$ cat src/rtl/uart_frame_arb.sv
`timescale 1ns/1ps
// Round-robin arbiter that frames DIFF / LTH / CHK results onto a byte-wide UART TX core.
// Define FRAME_CSUM_EN to append an XOR checksum byte (TYPE ^ payload) to every frame.
module uart_frame_arb #(
    parameter logic [7:0] HDR0    = 8'hAA,
    parameter logic [7:0] HDR1    = 8'h55,
    parameter int         GAP_CYC = 4
) (
    input  logic        clk,
    input  logic        rst_n,
    input  logic        diff_doe,
    input  logic [15:0] diff_dat,
    input  logic        lth_doe,
    input  logic [54:0] lth_dat,
    input  logic        chk_doe,
    input  logic [63:0] chk_dat,
    input  logic        tx_rdy,
    output logic        tx_wen,
    output logic [7:0]  tx_dat,
    output logic        busy,
    output logic [2:0]  gnt,
    output logic [7:0]  ovf_cnt
);
    localparam int GW = $clog2(GAP_CYC + 1);

    typedef enum logic [2:0] {S_IDLE, S_GRANT, S_SEND, S_WAIT, S_GAP} state_t;
    state_t state, state_nxt;

    logic [15:0]   diff_hold;
    logic [54:0]   lth_hold;
    logic [63:0]   chk_hold;
    logic [2:0]    pend, doe, win, ovf_hit;
    logic [1:0]    last;
    logic [95:0]   shreg, frame;
    logic [3:0]    byte_cnt, frame_len;
    logic [GW-1:0] gap_cnt;
    logic [1:0]    ovf_add;
    logic [8:0]    ovf_sum;

    assign doe = {chk_doe, lth_doe, diff_doe};

    // Search starts at the source after the one granted last.
    always_comb begin
        win = 3'b000;
        case (last)
            2'd0:    win = pend[1] ? 3'b010 : pend[2] ? 3'b100 : pend[0] ? 3'b001 : 3'b000;
            2'd1:    win = pend[2] ? 3'b100 : pend[0] ? 3'b001 : pend[1] ? 3'b010 : 3'b000;
            default: win = pend[0] ? 3'b001 : pend[1] ? 3'b010 : pend[2] ? 3'b100 : 3'b000;
        endcase
    end

    assign gnt     = (state == S_GRANT) ? win : 3'b000;
    assign ovf_hit = doe & pend & ~gnt;
    assign ovf_add = {1'b0, ovf_hit[0]} + {1'b0, ovf_hit[1]} + {1'b0, ovf_hit[2]};
    assign ovf_sum = {1'b0, ovf_cnt} + {7'b0, ovf_add};

`ifdef FRAME_CSUM_EN
    function automatic logic [7:0] xor_bytes(input logic [63:0] v);
        logic [7:0] acc;
        acc = 8'h00;
        for (int i = 0; i < 8; i++) acc ^= v[i*8 +: 8];
        return acc;
    endfunction
`endif

    // Frame image is left-justified so bytes leave from the top of the shift register.
    always_comb begin
        frame     = '0;
        frame_len = 4'd0;
        if (win[0]) begin
`ifdef FRAME_CSUM_EN
            frame     = {HDR0, HDR1, 8'h01, diff_hold, xor_bytes({48'b0, diff_hold}) ^ 8'h01, 48'b0};
            frame_len = 4'd6;
`else
            frame     = {HDR0, HDR1, 8'h01, diff_hold, 56'b0};
            frame_len = 4'd5;
`endif
        end else if (win[1]) begin
`ifdef FRAME_CSUM_EN
            frame     = {HDR0, HDR1, 8'h02, 1'b0, lth_hold, xor_bytes({9'b0, lth_hold}) ^ 8'h02, 8'b0};
            frame_len = 4'd11;
`else
            frame     = {HDR0, HDR1, 8'h02, 1'b0, lth_hold, 16'b0};
            frame_len = 4'd10;
`endif
        end else if (win[2]) begin
`ifdef FRAME_CSUM_EN
            frame     = {HDR0, HDR1, 8'h03, chk_hold, xor_bytes(chk_hold) ^ 8'h03};
            frame_len = 4'd12;
`else
            frame     = {HDR0, HDR1, 8'h03, chk_hold, 8'b0};
            frame_len = 4'd11;
`endif
        end
    end

    always_ff @(posedge clk or negedge rst_n) begin
        if (!rst_n) state <= S_IDLE;
        else        state <= state_nxt;
    end

    always_comb begin
        state_nxt = state;
        tx_wen    = 1'b0;
        case (state)
            S_IDLE:  if (|pend) state_nxt = S_GRANT;
            S_GRANT: state_nxt = S_SEND;
            S_SEND: begin
                if (tx_rdy) begin
                    tx_wen    = 1'b1;
                    state_nxt = S_WAIT;
                end
            end
            S_WAIT:  state_nxt = (byte_cnt == 4'd0) ? S_GAP : S_SEND;
            S_GAP:   if (gap_cnt == '0) state_nxt = S_IDLE;
            default: state_nxt = S_IDLE;
        endcase
    end

    assign tx_dat = tx_wen ? shreg[95:88] : 8'h00;
    assign busy   = (state != S_IDLE);

    always_ff @(posedge clk or negedge rst_n) begin
        if (!rst_n) begin
            diff_hold <= '0;
            lth_hold  <= '0;
            chk_hold  <= '0;
            pend      <= '0;
            last      <= 2'd2;
            ovf_cnt   <= '0;
            shreg     <= '0;
            byte_cnt  <= '0;
            gap_cnt   <= '0;
        end else begin
            if (diff_doe) diff_hold <= diff_dat;
            if (lth_doe)  lth_hold  <= lth_dat;
            if (chk_doe)  chk_hold  <= chk_dat;
            // A strobe on the source being granted re-arms its pend flag with the new data.
            pend    <= (pend & ~gnt) | doe;
            ovf_cnt <= ovf_sum[8] ? 8'hFF : ovf_sum[7:0];
            if (state == S_GRANT) begin
                shreg    <= frame;
                byte_cnt <= frame_len;
                last     <= win[2] ? 2'd2 : (win[1] ? 2'd1 : 2'd0);
            end
            if (tx_wen) begin
                shreg    <= shreg << 8;
                byte_cnt <= byte_cnt - 4'd1;
            end
            if (state == S_WAIT && byte_cnt == 4'd0) gap_cnt <= GW'(GAP_CYC - 1);
            else if (state == S_GAP && gap_cnt != '0) gap_cnt <= gap_cnt - 1'b1;
        end
    end
endmodule
$ cat config.mk
export PLATFORM = asap7
export DESIGN_NAME = uart_frame_arb
export DESIGN_NICKNAME = d
export VERILOG_FILES = /design/src/rtl/uart_frame_arb.sv
export SDC_FILE = /design/constraint.sdc
export NUM_CORES = 1
export LEC_CHECK = 0
export ABC_AREA = 1
export BUFFER_PORTS_ARGS = -buffer_cell BUFx2_ASAP7_75t_R
export CAP_MARGIN = 20
export CELL_PAD_IN_SITES_DETAIL_PLACEMENT = 1
export CELL_PAD_IN_SITES_GLOBAL_PLACEMENT = 1
export CORE_UTILIZATION = 48
export CORNER = BC
export DETAILED_ROUTE_END_ITERATION = 10
export HOLD_SLACK_MARGIN = 2.0
export PLACE_DENSITY = 0.88
export SLEW_MARGIN = 20
export SYNTH_ARGS = -nofsm -noshare
export SYNTH_HDL_FRONTEND = slang
export SYNTH_SLANG_ARGS = --single-unit
export TNS_END_PERCENT = 50
$ cat constraint.sdc
# times in ps, capacitances in fF
create_clock -name clk -period 483 [get_ports clk]
set_input_delay 0 -clock clk [delete_from_list [all_inputs] [get_ports clk]]
set_output_delay 0 -clock clk [all_outputs]
set_load 2 [all_outputs]
$ cat asap7_excerpts/config.mk
# From asap7/config.mk (excerpt)
# The design's config.mk overrides what is set with ?=.
export DONT_USE_CELLS          = *x1p*_ASAP7* *xp*_ASAP7*
export DONT_USE_CELLS          += SDF* ICG*
export IO_PLACER_H             ?= M4
export IO_PLACER_V             ?= M5
export MIN_ROUTING_LAYER       ?= M2
export MIN_CLK_ROUTING_LAYER   ?= M4
export MAX_ROUTING_LAYER       ?= M7
$ cat asap7_excerpts/tech.lef
# From asap7/lef/asap7_tech_1x_201209.lef (excerpt)
LAYER M1
  TYPE ROUTING ;
  DIRECTION VERTICAL ;
  PITCH 0.036 ;
  WIDTH 0.018 ;
END M1
LAYER M2
  TYPE ROUTING ;
  DIRECTION HORIZONTAL ;
  WIDTH 0.018 ;
  PITCH 0.045 0.036 ;
END M2
LAYER M3
  TYPE ROUTING ;
  DIRECTION VERTICAL ;
  PITCH 0.036 ;
  WIDTH 0.018 ;
END M3
LAYER M4
  TYPE ROUTING ;
  DIRECTION HORIZONTAL ;
  PITCH 0.048 ;
  WIDTH 0.024 ;
END M4
LAYER M5
  TYPE ROUTING ;
  DIRECTION VERTICAL ;
  PITCH 0.048 ;
  WIDTH 0.024 ;
END M5
LAYER M6
  TYPE ROUTING ;
  DIRECTION HORIZONTAL ;
  PITCH 0.064 ;
  WIDTH 0.032 ;
END M6
LAYER M7
  TYPE ROUTING ;
  DIRECTION VERTICAL ;
  PITCH 0.064 ;
  WIDTH 0.032 ;
  TYPE ROUTING ;
  DIRECTION VERTICAL ;
END M7
# From asap7/lef/asap7sc7p5t_28_R_1x_220121a.lef (excerpt)
SITE asap7sc7p5t
  CLASS CORE ;
  SIZE 0.054 BY 0.270 ;
END asap7sc7p5t
$ cat asap7_excerpts/setRC.tcl
# From asap7/setRC.tcl (excerpt)
# Resistance in kohm and capacitance in fF, per um of wire. Final timing uses extracted values instead.
set_layer_rc -layer M2 -resistance 4.62311E-02 -capacitance 1.84542E-01
set_layer_rc -layer M3 -resistance 3.63251E-02 -capacitance 1.53955E-01
set_layer_rc -layer M4 -resistance 2.03083E-02 -capacitance 1.89434E-01
set_layer_rc -layer M5 -resistance 1.93005E-02 -capacitance 1.71593E-01
set_layer_rc -layer M6 -resistance 1.18619E-02 -capacitance 1.76146E-01
set_layer_rc -layer M7 -resistance 1.25311E-02 -capacitance 1.47030E-01
set_wire_rc -signal -resistance 3.23151E-02 -capacitance 1.73323E-01
set_wire_rc -clock -resistance 5.13971E-02 -capacitance 1.44549E-01
$ cat asap7_excerpts/cells.lib
/* Excerpt of the cell library that the flow read, with its values unchanged. Cells: for some kinds
   of gate, the type with the most instances after synthesis of the first run. It also covers part
   of the worst setup path after layout of the first run. Delay tables are given for some arcs of
   that path, cut to the rows and columns near its slews and loads. Where several tables fit an
   arc's edges, the slowest sets its delay; tables that set no delay on this path are left out.
   Further tables are examples, with their first few index points only. Units and nominal
   conditions, the same in each file, are given once. Everything else is left out. */
/* asap7/lib/NLDM/asap7sc7p5t_AO_RVT_FF_nldm_211120.lib.gz */
library (asap7sc7p5t_AO_RVT_FF_nldm_211120) {
  delay_model : table_lookup;
  capacitive_load_unit (1,ff);
  leakage_power_unit : "1pW";
  time_unit : "1ps";
  voltage_unit : "1V";
  input_threshold_pct_fall : 50;
  input_threshold_pct_rise : 50;
  nom_temperature : 0;
  nom_voltage : 0.77;
  output_threshold_pct_fall : 50;
  output_threshold_pct_rise : 50;
  slew_lower_threshold_pct_fall : 10;
  slew_lower_threshold_pct_rise : 10;
  slew_upper_threshold_pct_fall : 90;
  slew_upper_threshold_pct_rise : 90;
  operating_conditions (PVT_0P77V_0C) {
    process : 1;
    temperature : 0;
    voltage : 0.77;
  }
  cell (AO21x1_ASAP7_75t_R) {
    area : 0.08748;
    leakage_power () {
      value : 82.0151;
    }
    pin (Y) {
      direction : output;
      function : "(A1 * A2) + (B)";
      max_capacitance : 46.08;
    }
    pin (A1) {
      direction : input;
      capacitance : 0.620008;
    }
    pin (A2) {
      direction : input;
      capacitance : 0.634173;
    }
    pin (B) {
      direction : input;
      capacitance : 0.634463;
    }
  }
}
/* asap7/lib/NLDM/asap7sc7p5t_INVBUF_RVT_FF_nldm_220122.lib.gz */
library (asap7sc7p5t_INVBUF_RVT_FF_nldm_211120) {
  cell (INVx1_ASAP7_75t_R) {
    area : 0.04374;
    leakage_power () {
      value : 32.6162;
    }
    pin (Y) {
      direction : output;
      function : "!A";
      max_capacitance : 46.08;
    }
    pin (A) {
      direction : input;
      capacitance : 0.683716;
    }
  }
}
/* asap7/lib/NLDM/asap7sc7p5t_OA_RVT_FF_nldm_211120.lib.gz */
library (asap7sc7p5t_OA_RVT_FF_nldm_211120) {
  cell (OAI21x1_ASAP7_75t_R) {
    area : 0.11664;
    leakage_power () {
      value : 91.5746;
    }
    pin (Y) {
      direction : output;
      function : "(!A1 * !A2) + (!B)";
      max_capacitance : 46.08;
    }
    pin (A1) {
      direction : input;
      capacitance : 1.23921;
    }
    pin (A2) {
      direction : input;
      capacitance : 1.07892;
    }
    pin (B) {
      direction : input;
      capacitance : 1.37889;
    }
  }
}
/* asap7/lib/NLDM/asap7sc7p5t_SIMPLE_RVT_FF_nldm_211120.lib.gz */
library (asap7sc7p5t_SIMPLE_RVT_FF_nldm_250407) {
  lu_table_template (delay_template_7x7) {
    variable_1 : input_net_transition;
    variable_2 : total_output_net_capacitance;
  }
  cell (AND3x1_ASAP7_75t_R) {
    area : 0.08748;
    pin (Y) {
      direction : output;
      function : "(A * B * C)";
      max_capacitance : 46.08;
      timing () {
        related_pin : "A";
        timing_sense : positive_unate;
        timing_type : combinational;
        cell_fall (delay_template_7x7) {
          index_1 ("20, 40, 80");
          index_2 ("2.88, 5.76");
          values ( \
            "19.8274, 26.5819", \
            "23.245, 30.0465", \
            "27.8221, 34.6348" \
          );
        }
      }
    }
    pin (A) {
      direction : input;
      capacitance : 0.653322;
    }
    pin (B) {
      direction : input;
      capacitance : 0.612447;
    }
    pin (C) {
      direction : input;
      capacitance : 0.645417;
    }
  }
  cell (FAx1_ASAP7_75t_R) {
    area : 0.20412;
    pin (CON) {
      direction : output;
      function : "(!A * !B) + (!A * !CI) + (!B * !CI)";
      max_capacitance : 46.08;
      timing () {
        related_pin : "CI";
        timing_sense : negative_unate;
        timing_type : combinational;
        when : "(A * !B)";
        cell_fall (delay_template_7x7) {
          index_1 ("10, 20");
          index_2 ("2.88, 5.76");
          values ( \
            "21.48, 33.2613", \
            "24.4997, 36.3204" \
          );
        }
      }
    }
    pin (SN) {
      direction : output;
      function : "(A * B * !CI) + (A * !B * CI) + (!A * B * CI) + (!A * !B * !CI)";
      max_capacitance : 46.08;
    }
    pin (A) {
      direction : input;
      capacitance : 2.04328;
    }
    pin (B) {
      direction : input;
      capacitance : 2.24198;
    }
    pin (CI) {
      direction : input;
      capacitance : 1.65129;
    }
  }
  cell (NAND2x1_ASAP7_75t_R) {
    area : 0.08748;
    pin (Y) {
      direction : output;
      function : "(!A) + (!B)";
      max_capacitance : 46.08;
      timing () {
        related_pin : "B";
        timing_sense : negative_unate;
        timing_type : combinational;
        cell_rise (delay_template_7x7) {
          index_1 ("20, 40");
          index_2 ("5.76, 11.52, 23.04");
          values ( \
            "25.0184, 40.2995, 70.6058", \
            "31.8865, 47.2529, 77.6117" \
          );
        }
      }
    }
    pin (A) {
      direction : input;
      capacitance : 1.07898;
    }
    pin (B) {
      direction : input;
      capacitance : 1.08055;
    }
  }
  cell (NOR2x1_ASAP7_75t_R) {
    area : 0.08748;
    cell_leakage_power : 45.8729;
    leakage_power () {
      value : 45.8729;
    }
    pin (Y) {
      direction : output;
      function : "(!A * !B)";
      max_capacitance : 46.08;
      timing () {
        related_pin : "B";
        timing_sense : negative_unate;
        timing_type : combinational;
        cell_fall (delay_template_7x7) {
          index_1 ("10, 20, 40, 80");
          index_2 ("2.88, 5.76, 11.52");
          values ( \
            "12.5792, 19.3799, 32.7821", \
            "15.6103, 22.5113, 35.9617", \
            "20.0074, 28.5541, 42.3803", \
            "25.8586, 37.1815, 54.4579" \
          );
        }
      }
    }
    pin (A) {
      direction : input;
      capacitance : 1.08944;
    }
    pin (B) {
      direction : input;
      capacitance : 1.10419;
    }
  }
}
/* asap7/lib/NLDM/asap7sc7p5t_SEQ_RVT_FF_nldm_220123.lib */
library (asap7sc7p5t_SEQ_RVT_FF_nldm_220123) {
  power_lut_template (passive_power_template_7x1) {
    variable_1 : input_transition_time;
  }
  cell (DFFASRHQNx1_ASAP7_75t_R) {
    area : 0.37908;
    leakage_power () {
      value : 190.671;
    }
    pin (QN) {
      direction : output;
      function : "IQN";
      max_capacitance : 46.08;
    }
    pin (CLK) {
      direction : input;
      capacitance : 0.503152;
      internal_power () {
        when : "(!D * !RESETN * !SETN * !QN)";
        rise_power (passive_power_template_7x1) {
          index_1 ("5, 10, 20");
          values ( \
            "0.3345, 0.32966, 0.324972" \
          );
        }
      }
    }
    pin (D) {
      direction : input;
      capacitance : 0.623429;
    }
    pin (RESETN) {
      direction : input;
      capacitance : 0.802909;
    }
    pin (SETN) {
      direction : input;
      capacitance : 1.16446;
    }
    ff (IQN,IQNN) {
      clear : "!SETN";
      clocked_on : "CLK";
      next_state : "!D";
      preset : "!RESETN";
    }
  }
}
# Use of the excerpt's cells after synthesis of the first run
# synth_cell_usage
lib_cell	n	total_area_um2
NOR2x1	257	22.482
DFFASRHQNx1	246	93.254
AO21x1	202	17.671
OAI21x1	106	12.364
INVx1	62	2.712
NAND2x1	42	3.674
AND3x1	4	0.350
FAx1	2	0.408
types not in the excerpt (21)	204	21.024
all cells	1125	173.939

# Slew, load and delay along the final worst setup path of the first run
# With extracted wires. A load is pins plus wire; the timer also models wire resistance, so a delay can differ from the table's value at that load.
# layout_launch
kind	reg2reg
launch_clk_at_ps	76.5
# layout_path_arcs
lib_cell	pins	edge_in_out	wire_delay_in_ps	input_slew_ps	fanout	load_fF	cell_delay_ps	t_out_ps
DFFASRHQNx1	CLK to QN	rise to fall	0.0	12.8	4	5.76	58.2	134.7
INVx2	A to Y	fall to rise	1.1	41.9	4	5.86	21.3	157.2
NAND3x1	A to Y	rise to fall	0.8	27.6	3	6.53	23.1	181.1
NAND2x2	A to Y	fall to rise	0.7	37.8	14	19.09	41.5	223.3
NOR2x1	B to Y	rise to fall	0.6	68.8	4	4.60	30.3	254.2
INVx2	A to Y	fall to rise	0.5	39.9	10	14.17	32.7	287.4
NAND3x1	A to Y	rise to fall	2.8	51.4	1	2.21	15.6	305.7
FAx1	CI to SN	fall to fall	0.3	23.2	2	2.77	56.8	362.8
INVx1	A to Y	fall to rise	0.4	58.7	1	1.51	18.2	381.4
NOR2x1	A to Y	rise to fall	0.2	22.3	2	2.17	15.4	397.0
INVx1	A to Y	fall to rise	0.3	18.4	1	1.70	11.9	409.2
FAx1	CI to CON	rise to fall	0.1	15.0	3	3.39	24.9	434.2
NAND2x1	A to Y	fall to rise	0.3	42.6	3	2.53	24.1	458.6
NOR2x1	B to Y	rise to fall	0.2	27.4	4	4.14	20.3	479.0
AND3x1	A to Y	fall to fall	0.4	29.0	4	4.35	24.6	504.0
NAND2x1	B to Y	fall to rise	0.5	24.9	5	7.64	31.4	535.9
OAI21x1	B to Y	rise to fall	0.7	53.6	1	0.87	13.8	550.3
# layout_path_end
t_arrival_ps	550.4
required_time_ps	551.6
setup_slack_ps	1.2

==> results.toml, run 1 <==
[power_and_ir_drop]
power.leakage_nw = 119
p_per_area_mw_per_mm2 = 13700
vdd_ir_drop_max_mv = 7.10

[finish]
utilization_pct = 72.3
final_nets = 2383
multi_input_area_um2 = 72.2
num-fill-cells = 2996
layout-drive-gt1-share_pct = 45.5
regArea_um2 = 93.3
final_cell_mix = "901 x BUFx2, 256 x NOR2x1, 246 x DFFASRHQNx1, 246 x TIEHIx1, 202 x AO21x1"
antennaDiodeCount = 0
layout_commonest_cell = "BUFx2"
area_growth_pct = 49.3

[cts]
cts_buffer_depth = 3
worstSkewPairLatency_ps = 77
clock_tree.root_cell = "BUFx4"
path_clk_slew_ps = 14
htree_levels = 1
cts_tree = "done"
cts.sinks = 246
cts_buffers = 30

[routing]
via_count = 17100
avgViaCountPerCell = 7.11
dr.pass1.iters = 4
wirelength_um = 7020
antenna_left = 0
drc_errors = 0
wl_per_cell_um = 2.92
initialDrtViolationCount = 435

[grt]
m3_usage_pct = 31.0
grt_max_degree = 103
grt_pass1_wl_um = 7430
top_usage_layer = "M3"
grt_pass1_vias = 13500
grt_util_m4_pct = 2.65
m2_usage_pct = 27.7
grt.overflow.total = 0
global_route.usage.total_pct = 13.3

[worst_setup_path]
cp-start-kind = "flop"
crit_path_max_incr_delay_ps = 58
crit_required_ps = 552
crit_family = "simple AND/OR/NAND/NOR gates"
slowest_stage = "DFFASRHQNx1"
rr_startpoint = "pend[1]$_DFF_PN0_"
cp_cell_sequence = "INVx2 -> NAND3x1 -> NAND2x2 -> NOR2x1 -> INVx2 -> NAND3x1 -> FAx1 -> INVx1 -> NOR2x1 -> INVx1 -> FAx1 -> NAND2x1 -> NOR2x1 -> AND3x1 -> NAND2x1 -> OAI21x1"
critical_path_class = "flop to flop"
critPathLaunch = "pend[1]$_DFF_PN0_"
critPathMostFrequentCell = "NOR2x1"
cp-end-kind = "flop"
path_max_fanout = 14
cp.arrival_ps = 550
path_buf_inv = 4

[yosys]
netlist_instances = 1125
syn_area_um2 = 174
yosysUniqueCellTypes = 29
synth_area_per_cell_um2 = 0.155
yosysSeqAreaShare_pct = 53.6
yosysWarnings = 1
synth_seq_cells = 246

[floorplan]
pin_count = 162
start_util_pct = 48.4
die-height_um = 21.0
std_cell_rows = 70
die_width_um = 21.0
design.core.area_um2 = 359
die_area_um2 = 443

[run_status]
outcome = "finished, violations left"
failed_checks = "negative hold slack"

[run]
cap_violations = 0

[placed_design]
io_buffers = 161
gp_routability_congestion = 0.550
place_hpwl_um = 2620

[sta]
finalCriticalPeriod_ps = 482
max_slew_margin_pct = 14.6
fin_hold_ws_ps = -28.5
maxSlewViolCount = 0
fin_skew_ps = 6.76
setup_violations = 0
hold_violations = 76
worst_pin_slew_ps = 273
max_freq_mhz = 2080
fin_crit_sh_pct = 99.7

[worst_hold_path]
worstHoldStart = "lth_dat[51]"
hold_path_class = "input port to flop"
## state kept, by name, indices dropped and copies added, names as in the netlist
register / cells
byte_cnt: 4
chk_hold: 64
diff_hold: 16
gap_cnt: 3
last: 2
lth_hold: 55
ovf_cnt: 8
pend: 3
shreg: 88
state: 3
## per-stage QoR
step           instances  area (um^2)  setup slack (ps)  TNS, ps  total power, mW
2_1_floorplan       1370          185              97.5        0             2.26
3_3_place_gp        1610          196              58.9        0             2.45
3_5_place_dp        1611          197              45.0        0             2.47
4_1_cts             2002          230              39.5        0             3.29
5_1_grt             2404          260             -4.79    -13.5             3.61
6_report            2404          260              1.24        0             3.56
## final cells by class
| class | count | area share, % |
|---|---|---|
| clock buffer | 55 | 3.41 |
| clock inverter | 1 | 0.0393 |
| inverter | 68 | 1.18 |
| multi-input combinational | 737 | 27.8 |
| sequential | 246 | 35.9 |
| tap | 140 | 1.57 |
| tie | 246 | 4.14 |
| timing repair buffer | 911 | 26.0 |
## cell usage after synthesis
cell	count	area share [%]
INVx1	62	1.6
AND2x2	6	0.30
OAI22x1	28	2.3
DFFASRHQNx1	246	54
INVx2	5	0.17
AO21x1	202	10
NAND2x2	2	0.17
OA21x2	5	0.29
XOR2x2	2	0.18
BUFx3	14	0.70
OAI21x1	106	7.1
TIEHIx1	1	0.025
OR5x1	1	0.067
NAND2x1	42	2.1
INVx3	1	0.042
BUFx2	59	2.5
AND4x1	1	0.059
AO22x1	10	0.75
OA22x2	3	0.25
NAND3x1	6	0.55
NOR2x1	257	13
NAND3x2	1	0.17
AOI21x1	4	0.27
AOI22x1	14	1.2
FAx1	2	0.23
AND3x1	4	0.20
OR4x1	3	0.18
OR3x1	2	0.10
OR2x2	36	1.8
## power by group
part / switching [mW] / internal, mW / total, mW
registers: 0.156 / 0.920 / 1.08
clock network: 0.310 / 0.468 / 0.778
logic: 0.996 / 0.708 / 1.70
total: 1.46 / 2.10 / 3.56
## tightest hold or removal path: stages
cell	delay (ps)
BUFx2	11
BUFx2	12
BUFx2	12
AO21x1	13
BUFx2	13
## worst paths after layout
path	endpoint	slack [ps]	depth (start not counted)
worst max-delay path	ovf_cnt[6]$_DFF_PN0_	1	16
worst min-delay path	lth_hold[51]$_DFFE_PN0P_	-29	5
worst max register to register	ovf_cnt[6]$_DFF_PN0_	1	16
worst min register to register	shreg[88]$_DFFE_PN0P_	36	1
max in group asynchronous	lth_hold[28]$_DFFE_PN0P_	363	6
min in group asynchronous	chk_hold[41]$_DFFE_PN0P_	-16	5
## metal layers
layer	wire length, um	up-vias
M1	-	5685
M2	1860	9484
M3	3990	1633
M4	763	282
M5	409	0
M6	0	0
M7	0	-
## cells by family (layout without fill, tap and decap cells)
kind of cell	after synthesis	after routing	synth area share [%]
other	1	246	0.0251
flip-flops	246	246	53.6
AND/OR/NAND/NOR	361	361	18.6
buffers and inverters	141	1035	4.95
adder cells (fa/ha/maj)	2	2	0.235
AO/OA/AOI/OAI	372	372	22.4
XOR/XNOR	2	2	0.184
## timing repair
action                                 in CTS  in global routing
hold buffers                              335                401
resized for setup                           0                  0
setup buffers                               0                  0
endpoints found under the hold margin     390                166
Power figures use the tool's default switching activity.
==> run 2: changes to the inputs <==
- CORE_MARGIN: not set -> 1.2
- GPL_TIMING_DRIVEN: not set -> 0
- RECOVER_POWER: not set -> 100
==> results.toml, run 2 (synthesis gave the netlist of run 1 again) <==
[finish]
layout_commonest_cell = "BUFx2"
largest_register = "shreg"
largest_register_ffs = 88
antennaDiodeCount = 0
top_regs = "shreg (88), chk_hold (64), lth_hold (55)"
regArea_um2 = 93.3
final_cell_count_no_fill = 2485
area_growth_pct = 51.8
num-fill-cells = 3030
multi_input_area_um2 = 71.8
final_area_um2 = 264
layout-drive-gt1-share_pct = 47.1
final_cell_mix = "992 x BUFx2, 257 x NOR2x1, 246 x DFFASRHQNx1, 246 x TIEHIx1, 202 x AO21x1"
final_nets = 2468

[grt]
grt_pass1_wl_um = 8260
grt.overflow.total = 0
m3_usage_pct = 33.4
m2_usage_pct = 29.5
top_usage_layer = "M3"
grt_max_degree = 73
grt_pass1_vias = 14200
grt_util_m4_pct = 2.71
global_route.usage.total_pct = 14.2

[sta]
worst_pin_slew_ps = 302
max_slew_margin_pct = 5.58
fin_setup_tns_ps = 0
hold_violations = 50
fin_skew_ps = 7.30
setup_violations = 0
maxSlewViolCount = 0
max_freq_mhz = 2080
fin_hold_ws_ps = -36.4
fin_crit_sh_pct = 99.5
finalCriticalPeriod_ps = 481

[run_status]
outcome = "finished, violations left"
failed_checks = "negative hold slack"

[power_and_ir_drop]
vdd_ir_drop_max_mv = 4.60
power.leakage_nw = 121
p_per_area_mw_per_mm2 = 13900

[cts]
clock_tree.root_cell = "BUFx4"
cts_buffer_depth = 3
cts_tree = "done"
cts.sinks = 246
htree_levels = 1
cts_buffers = 29
worstSkewPairLatency_ps = 79
hold_buffers = 347
post_cts_resized = 0
post-cts-setup-buffers = 0
path_clk_slew_ps = 14

[routing]
antenna_left = 0
via_count = 19900
drc_errors = 0
wirelength_um = 9390
initialDrtViolationCount = 609
dr.pass1.iters = 4
avgViaCountPerCell = 8.00
wl_per_cell_um = 3.78

[placed_design]
placedCellCount = 1669
gp_routability_congestion = 0.566
place_hpwl_um = 3110
io_buffers = 158
placed_area_um2 = 201

[worst_setup_path]
cp.arrival_ps = 550
slowest_stage = "DFFASRHQNx1"
crit_required_ps = 552
crit_path_max_incr_delay_ps = 60
critical_path_class = "flop to flop"
cp-start-kind = "flop"
cp_cell_sequence = "INVx2 -> NAND3x1 -> NAND2x1 -> NOR2x1 -> INVx1 -> NAND3x1 -> FAx1 -> INVx1 -> NOR2x1 -> INVx1 -> FAx1 -> NAND2x1 -> NOR2x1 -> AND3x1 -> NAND2x1 -> OAI21x1"
path_max_fanout = 8
cp-end-kind = "flop"

[floorplan]
pin_count = 162
design.core.area_um2 = 353
start_util_pct = 49.3
die_area_um2 = 460
std_cell_rows = 69
die_width_um = 21.4
die-height_um = 21.4

[worst_hold_path]
hold_path_class = "input port to flop"

[run]
cap_violations = 0
[run 2: cell types whose count changed in the layout (fill, tap and decap cells not counted), moves of 3 or more]
cell / before / now
BUFx2: 901 / 992
BUFx3: 10 / 13
BUFx6f: 4 / 0
BUFx8: 42 / 37
NAND2x1: 41 / 44
NAND2x2: 3 / 0
[run 2: power breakdown]
| part | internal, mW | leakage [nW] | switching (mW) |
|---|---|---|---|
| Combinational | 0.689 | 86.1 | 1.13 |
| Clock | 0.427 | 6.99 | 0.321 |
| Sequential | 0.920 | 28.1 | 0.179 |
| Total | 2.04 | 121 | 1.63 |
[run 2: through the flow]
stage	setup WS [ps]	utilization [%]	power, mW	hold WS (ps)
2_1_floorplan	97.5	-	2.26	-25.8
3_3_place_gp	45.0	56.7	2.49	13.8
3_5_place_dp	68.0	57.0	2.51	3.05
4_1_cts	65.8	66.5	3.28	-64.9
5_1_grt	-4.76	74.8	3.67	-38.1
6_report	2.30	74.8	3.66	-36.4
[run 2: layer usage]
metal	wire, um	share of wire [%]	vias to the layer above
M1	-	-	5854
M3	4810	51	3020
M4	1600	17	574
M5	698	7.4	20
M2	2240	24	10400
M7	1	0.011	-
M6	36	0.38	2
[run 2: final cells by class]
| type | instances | share of cell area [%] |
|---|---|---|
| flip-flops and latches | 246 | 35.3 |
| plain buffers | 73 | 2.09 |
| repair buffers | 924 | 25.5 |
| clock buffers | 52 | 3.08 |
| clock inverters | 1 | 0.0276 |
| tie cells | 246 | 4.08 |
| well taps | 138 | 1.52 |
| multi-input cells | 737 | 27.2 |
| inverters | 68 | 1.15 |
[run 2: path summary, 6_finish.rpt]
path                                               from                  endpoint  slack (ps)  cells after the start
min in group asynchronous                         rst_n     shreg[92]$_DFFE_PN0P_           2                      6
worst max-delay path                  pend[1]$_DFF_PN0_      ovf_cnt[0]$_DFF_PN0_           2                     16
max in group asynchronous                         rst_n  lth_hold[12]$_DFFE_PN0P_         179                      8
worst min register to register  chk_hold[3]$_DFFE_PN0P_     shreg[11]$_DFFE_PN0P_          40                      1
worst min-delay path                           diff_doe  diff_hold[1]$_DFFE_PN0P_         -36                      4
worst max register to register        pend[1]$_DFF_PN0_      ovf_cnt[0]$_DFF_PN0_           2                     16
[run 2: worst max-delay path: cells and delay by family, from the launching register on]
kind                     cells  cell delay, ps
AND/OR/NAND/NOR              9             232
adder cells (fa/ha/maj)      2              82
buffers and inverters        4              75
flip-flops                   1              60
AO/OA/AOI/OAI                1              15
==> run 3: changes to the inputs <==
- REMOVE_ABC_BUFFERS: not set -> 1
==> results.toml, run 3 (synthesis gave the netlist of run 1 again) <==
[worst_hold_path]
min_path_cells = 5
whs_endpoint = "chk_hold[19]$_DFFE_PN0P_"
worstHoldStart = "chk_dat[19]"
hold_path_class = "input port to flop"

[placed_design]
gp_routability_congestion = 0.536
place_hpwl_um = 2590
io_buffers = 161
placed_area_um2 = 201
placedCellCount = 1613

[worst_setup_path]
slowest_stage = "FAx1"
cp_cell_sequence = "INVx2 -> NAND3x1 -> NAND2x2 -> BUFx16f -> NOR2x1 -> INVx2 -> NAND3x1 -> FAx1 -> INVx1 -> NOR2x1 -> INVx1 -> FAx1 -> NAND2x1 -> NOR2x1 -> AND3x1 -> NAND2x1 -> OAI21x1"
critPathLaunch = "pend[1]$_DFF_PN0_"
critPathMostFrequentCell = "NOR2x1"
critical_path_class = "flop to flop"
cp-start-kind = "flop"
reg2reg_slack_ps = 2
path_buf_inv = 5
reg2reg_depth = 17
crit_family = "simple AND/OR/NAND/NOR gates"
rr_startpoint = "pend[1]$_DFF_PN0_"
crit_path_max_incr_delay_ps = 63
crit_required_ps = 553
rr_endpoint = "ovf_cnt[5]$_DFF_PN0_"
cp-end-kind = "flop"
path_max_fanout = 19
cp.arrival_ps = 551

[cts]
cts.sinks = 246
path_clk_slew_ps = 15
htree_levels = 1
cts_buffers = 29
cts_buffer_depth = 3
clock_tree.root_cell = "BUFx4"
worstSkewPairLatency_ps = 81
cts_tree = "done"

[sta]
max_freq_mhz = 2080
finalCriticalPeriod_ps = 481
fin_crit_sh_pct = 99.7
max_slew_margin_pct = -0.228
maxSlewViolCount = 9
hold_violations = 41
fin_skew_ps = 6.67
worst_pin_slew_ps = 321
setup_violations = 0
fin_hold_ws_ps = -32.0

[power_and_ir_drop]
power.leakage_nw = 121
p_per_area_mw_per_mm2 = 13900
vdd_ir_drop_max_mv = 5.62
p_seq_share_pct = 30.1
swShare_pct = 43.1
power_mw = 3.63
combPwrFrac_pct = 49.5
p_int_mw = 2.06
clock_power_share_pct = 20.4
p_sw_mw = 1.57

[floorplan]
pin_count = 162
std_cell_rows = 69
die_width_um = 21.4
start_util_pct = 49.3
design.core.area_um2 = 353
die-height_um = 21.4
die_area_um2 = 460

[finish]
largest_register = "shreg"
layout-drive-gt1-share_pct = 45.7
antennaDiodeCount = 0
utilization_pct = 73.9
largest_register_ffs = 88
layout_commonest_cell = "BUFx2"
final_area_um2 = 261
final_cell_mix = "921 x BUFx2, 256 x NOR2x1, 246 x DFFASRHQNx1, 246 x TIEHIx1, 202 x AO21x1"
area_growth_pct = 50.0
final_nets = 2394
final_cell_count_no_fill = 2412
top_regs = "shreg (88), chk_hold (64), lth_hold (55)"

[run_status]
failed_checks = "negative hold slack, max-slew violations"
outcome = "finished, violations left"

[grt]
grt_pass1_wl_um = 8130
global_route.usage.total_pct = 13.9
grt.overflow.total = 0
grt_pass1_vias = 13900
grt_max_degree = 83

[routing]
dr.pass1.iters = 5
initialDrtViolationCount = 624
drc_errors = 0
wirelength_um = 8230
via_count = 18500
wl_per_cell_um = 3.41
avgViaCountPerCell = 7.67
antenna_left = 0

[run]
cap_violations = 0
-- run 3: cell types whose count changed in the layout (fill, tap and decap cells not counted) --
cell,previous run,this run
INVx3,1,3
INVx1,64,61
NOR2x2,0,2
BUFx3,13,3
BUFx2,992,921
BUFx16f,0,9
INVx2,4,5
NOR2x1,257,256
BUFx12,3,4
BUFx4,4,3
NAND2x2,0,2
NAND2x1,44,42
BUFx8,37,35
-- run 3: power by group through the flow --
| stage | clock (mW) | combinational (mW) | sequential (mW) |
|---|---|---|---|
| 2_1_floorplan | 0 | 1.24 | 1.05 |
| 3_3_place_gp | 0 | 1.51 | 1.07 |
| 3_5_place_dp | 0 | 1.49 | 1.06 |
| 4_1_cts | 0.704 | 1.58 | 1.05 |
| 5_1_grt | 0.746 | 1.82 | 1.09 |
| 6_report | 0.740 | 1.80 | 1.09 |
-- run 3: worst max-delay path by stage --
| stage | end | cells past startpoint |
|---|---|---|
| 2_1_floorplan | ovf_cnt[2]$_DFF_PN0_ | 16 |
| 3_3_place_gp | ovf_cnt[5]$_DFF_PN0_ | 16 |
| 3_5_place_dp | ovf_cnt[2]$_DFF_PN0_ | 16 |
| 4_1_cts | ovf_cnt[5]$_DFF_PN0_ | 16 |
| 5_1_grt | ovf_cnt[5]$_DFF_PN0_ | 17 |
| 6_report | ovf_cnt[5]$_DFF_PN0_ | 17 |
-- run 3: worst reg2reg max path, stage by stage, from the launching register on --
cell	delay, ps
DFFASRHQNx1	58
INVx2	18
NAND3x1	30
NAND2x2	16
BUFx16f	22
NOR2x1	24
INVx2	28
NAND3x1	25
FAx1	63
INVx1	16
NOR2x1	15
INVx1	14
FAx1	26
NAND2x1	25
NOR2x1	21
AND3x1	26
NAND2x1	32
OAI21x1	15
-- run 3: metal layers --
| metal | routed length (um) | global-route usage [%] |
|---|---|---|
| M3 | 4130 | 30.8 |
| M6 | 5 | 0 |
| M2 | 2170 | 30.5 |
| M4 | 1440 | 2.98 |
| M5 | 477 | 2.93 |
| M7 | 0 | 0 |
-- run 3: what timing repair did --
item	CTS	global route
endpoints found under the setup margin	8	5
endpoints found under the hold margin	401	151
hold buffers	337	404
pin swaps	1	0
gates cloned	1	0
setup buffers	1	0
-- run 3: through the flow --
step / TNS, ps / worst slack (ps)
finish: 0 / 1.53
global route: -57.6 / -13.0
CTS: 0 / 14.1
detailed placement: -361 / -56.0
global placement: -7045 / -215
floorplan: -875 / -119
-- run 3: cell type report --
class | count | area, um^2
Clock buffer | 53 | 8.06
Clock inverter | 1 | 0.0729
Fill cell | 2937 | 92.1
Inverter | 68 | 3.11
Multi-Input combinational cell | 738 | 72.1
Sequential cell | 246 | 93.3
Tap cell | 138 | 4.02
Tie cell | 246 | 10.8
Timing Repair Buffer | 922 | 69.6
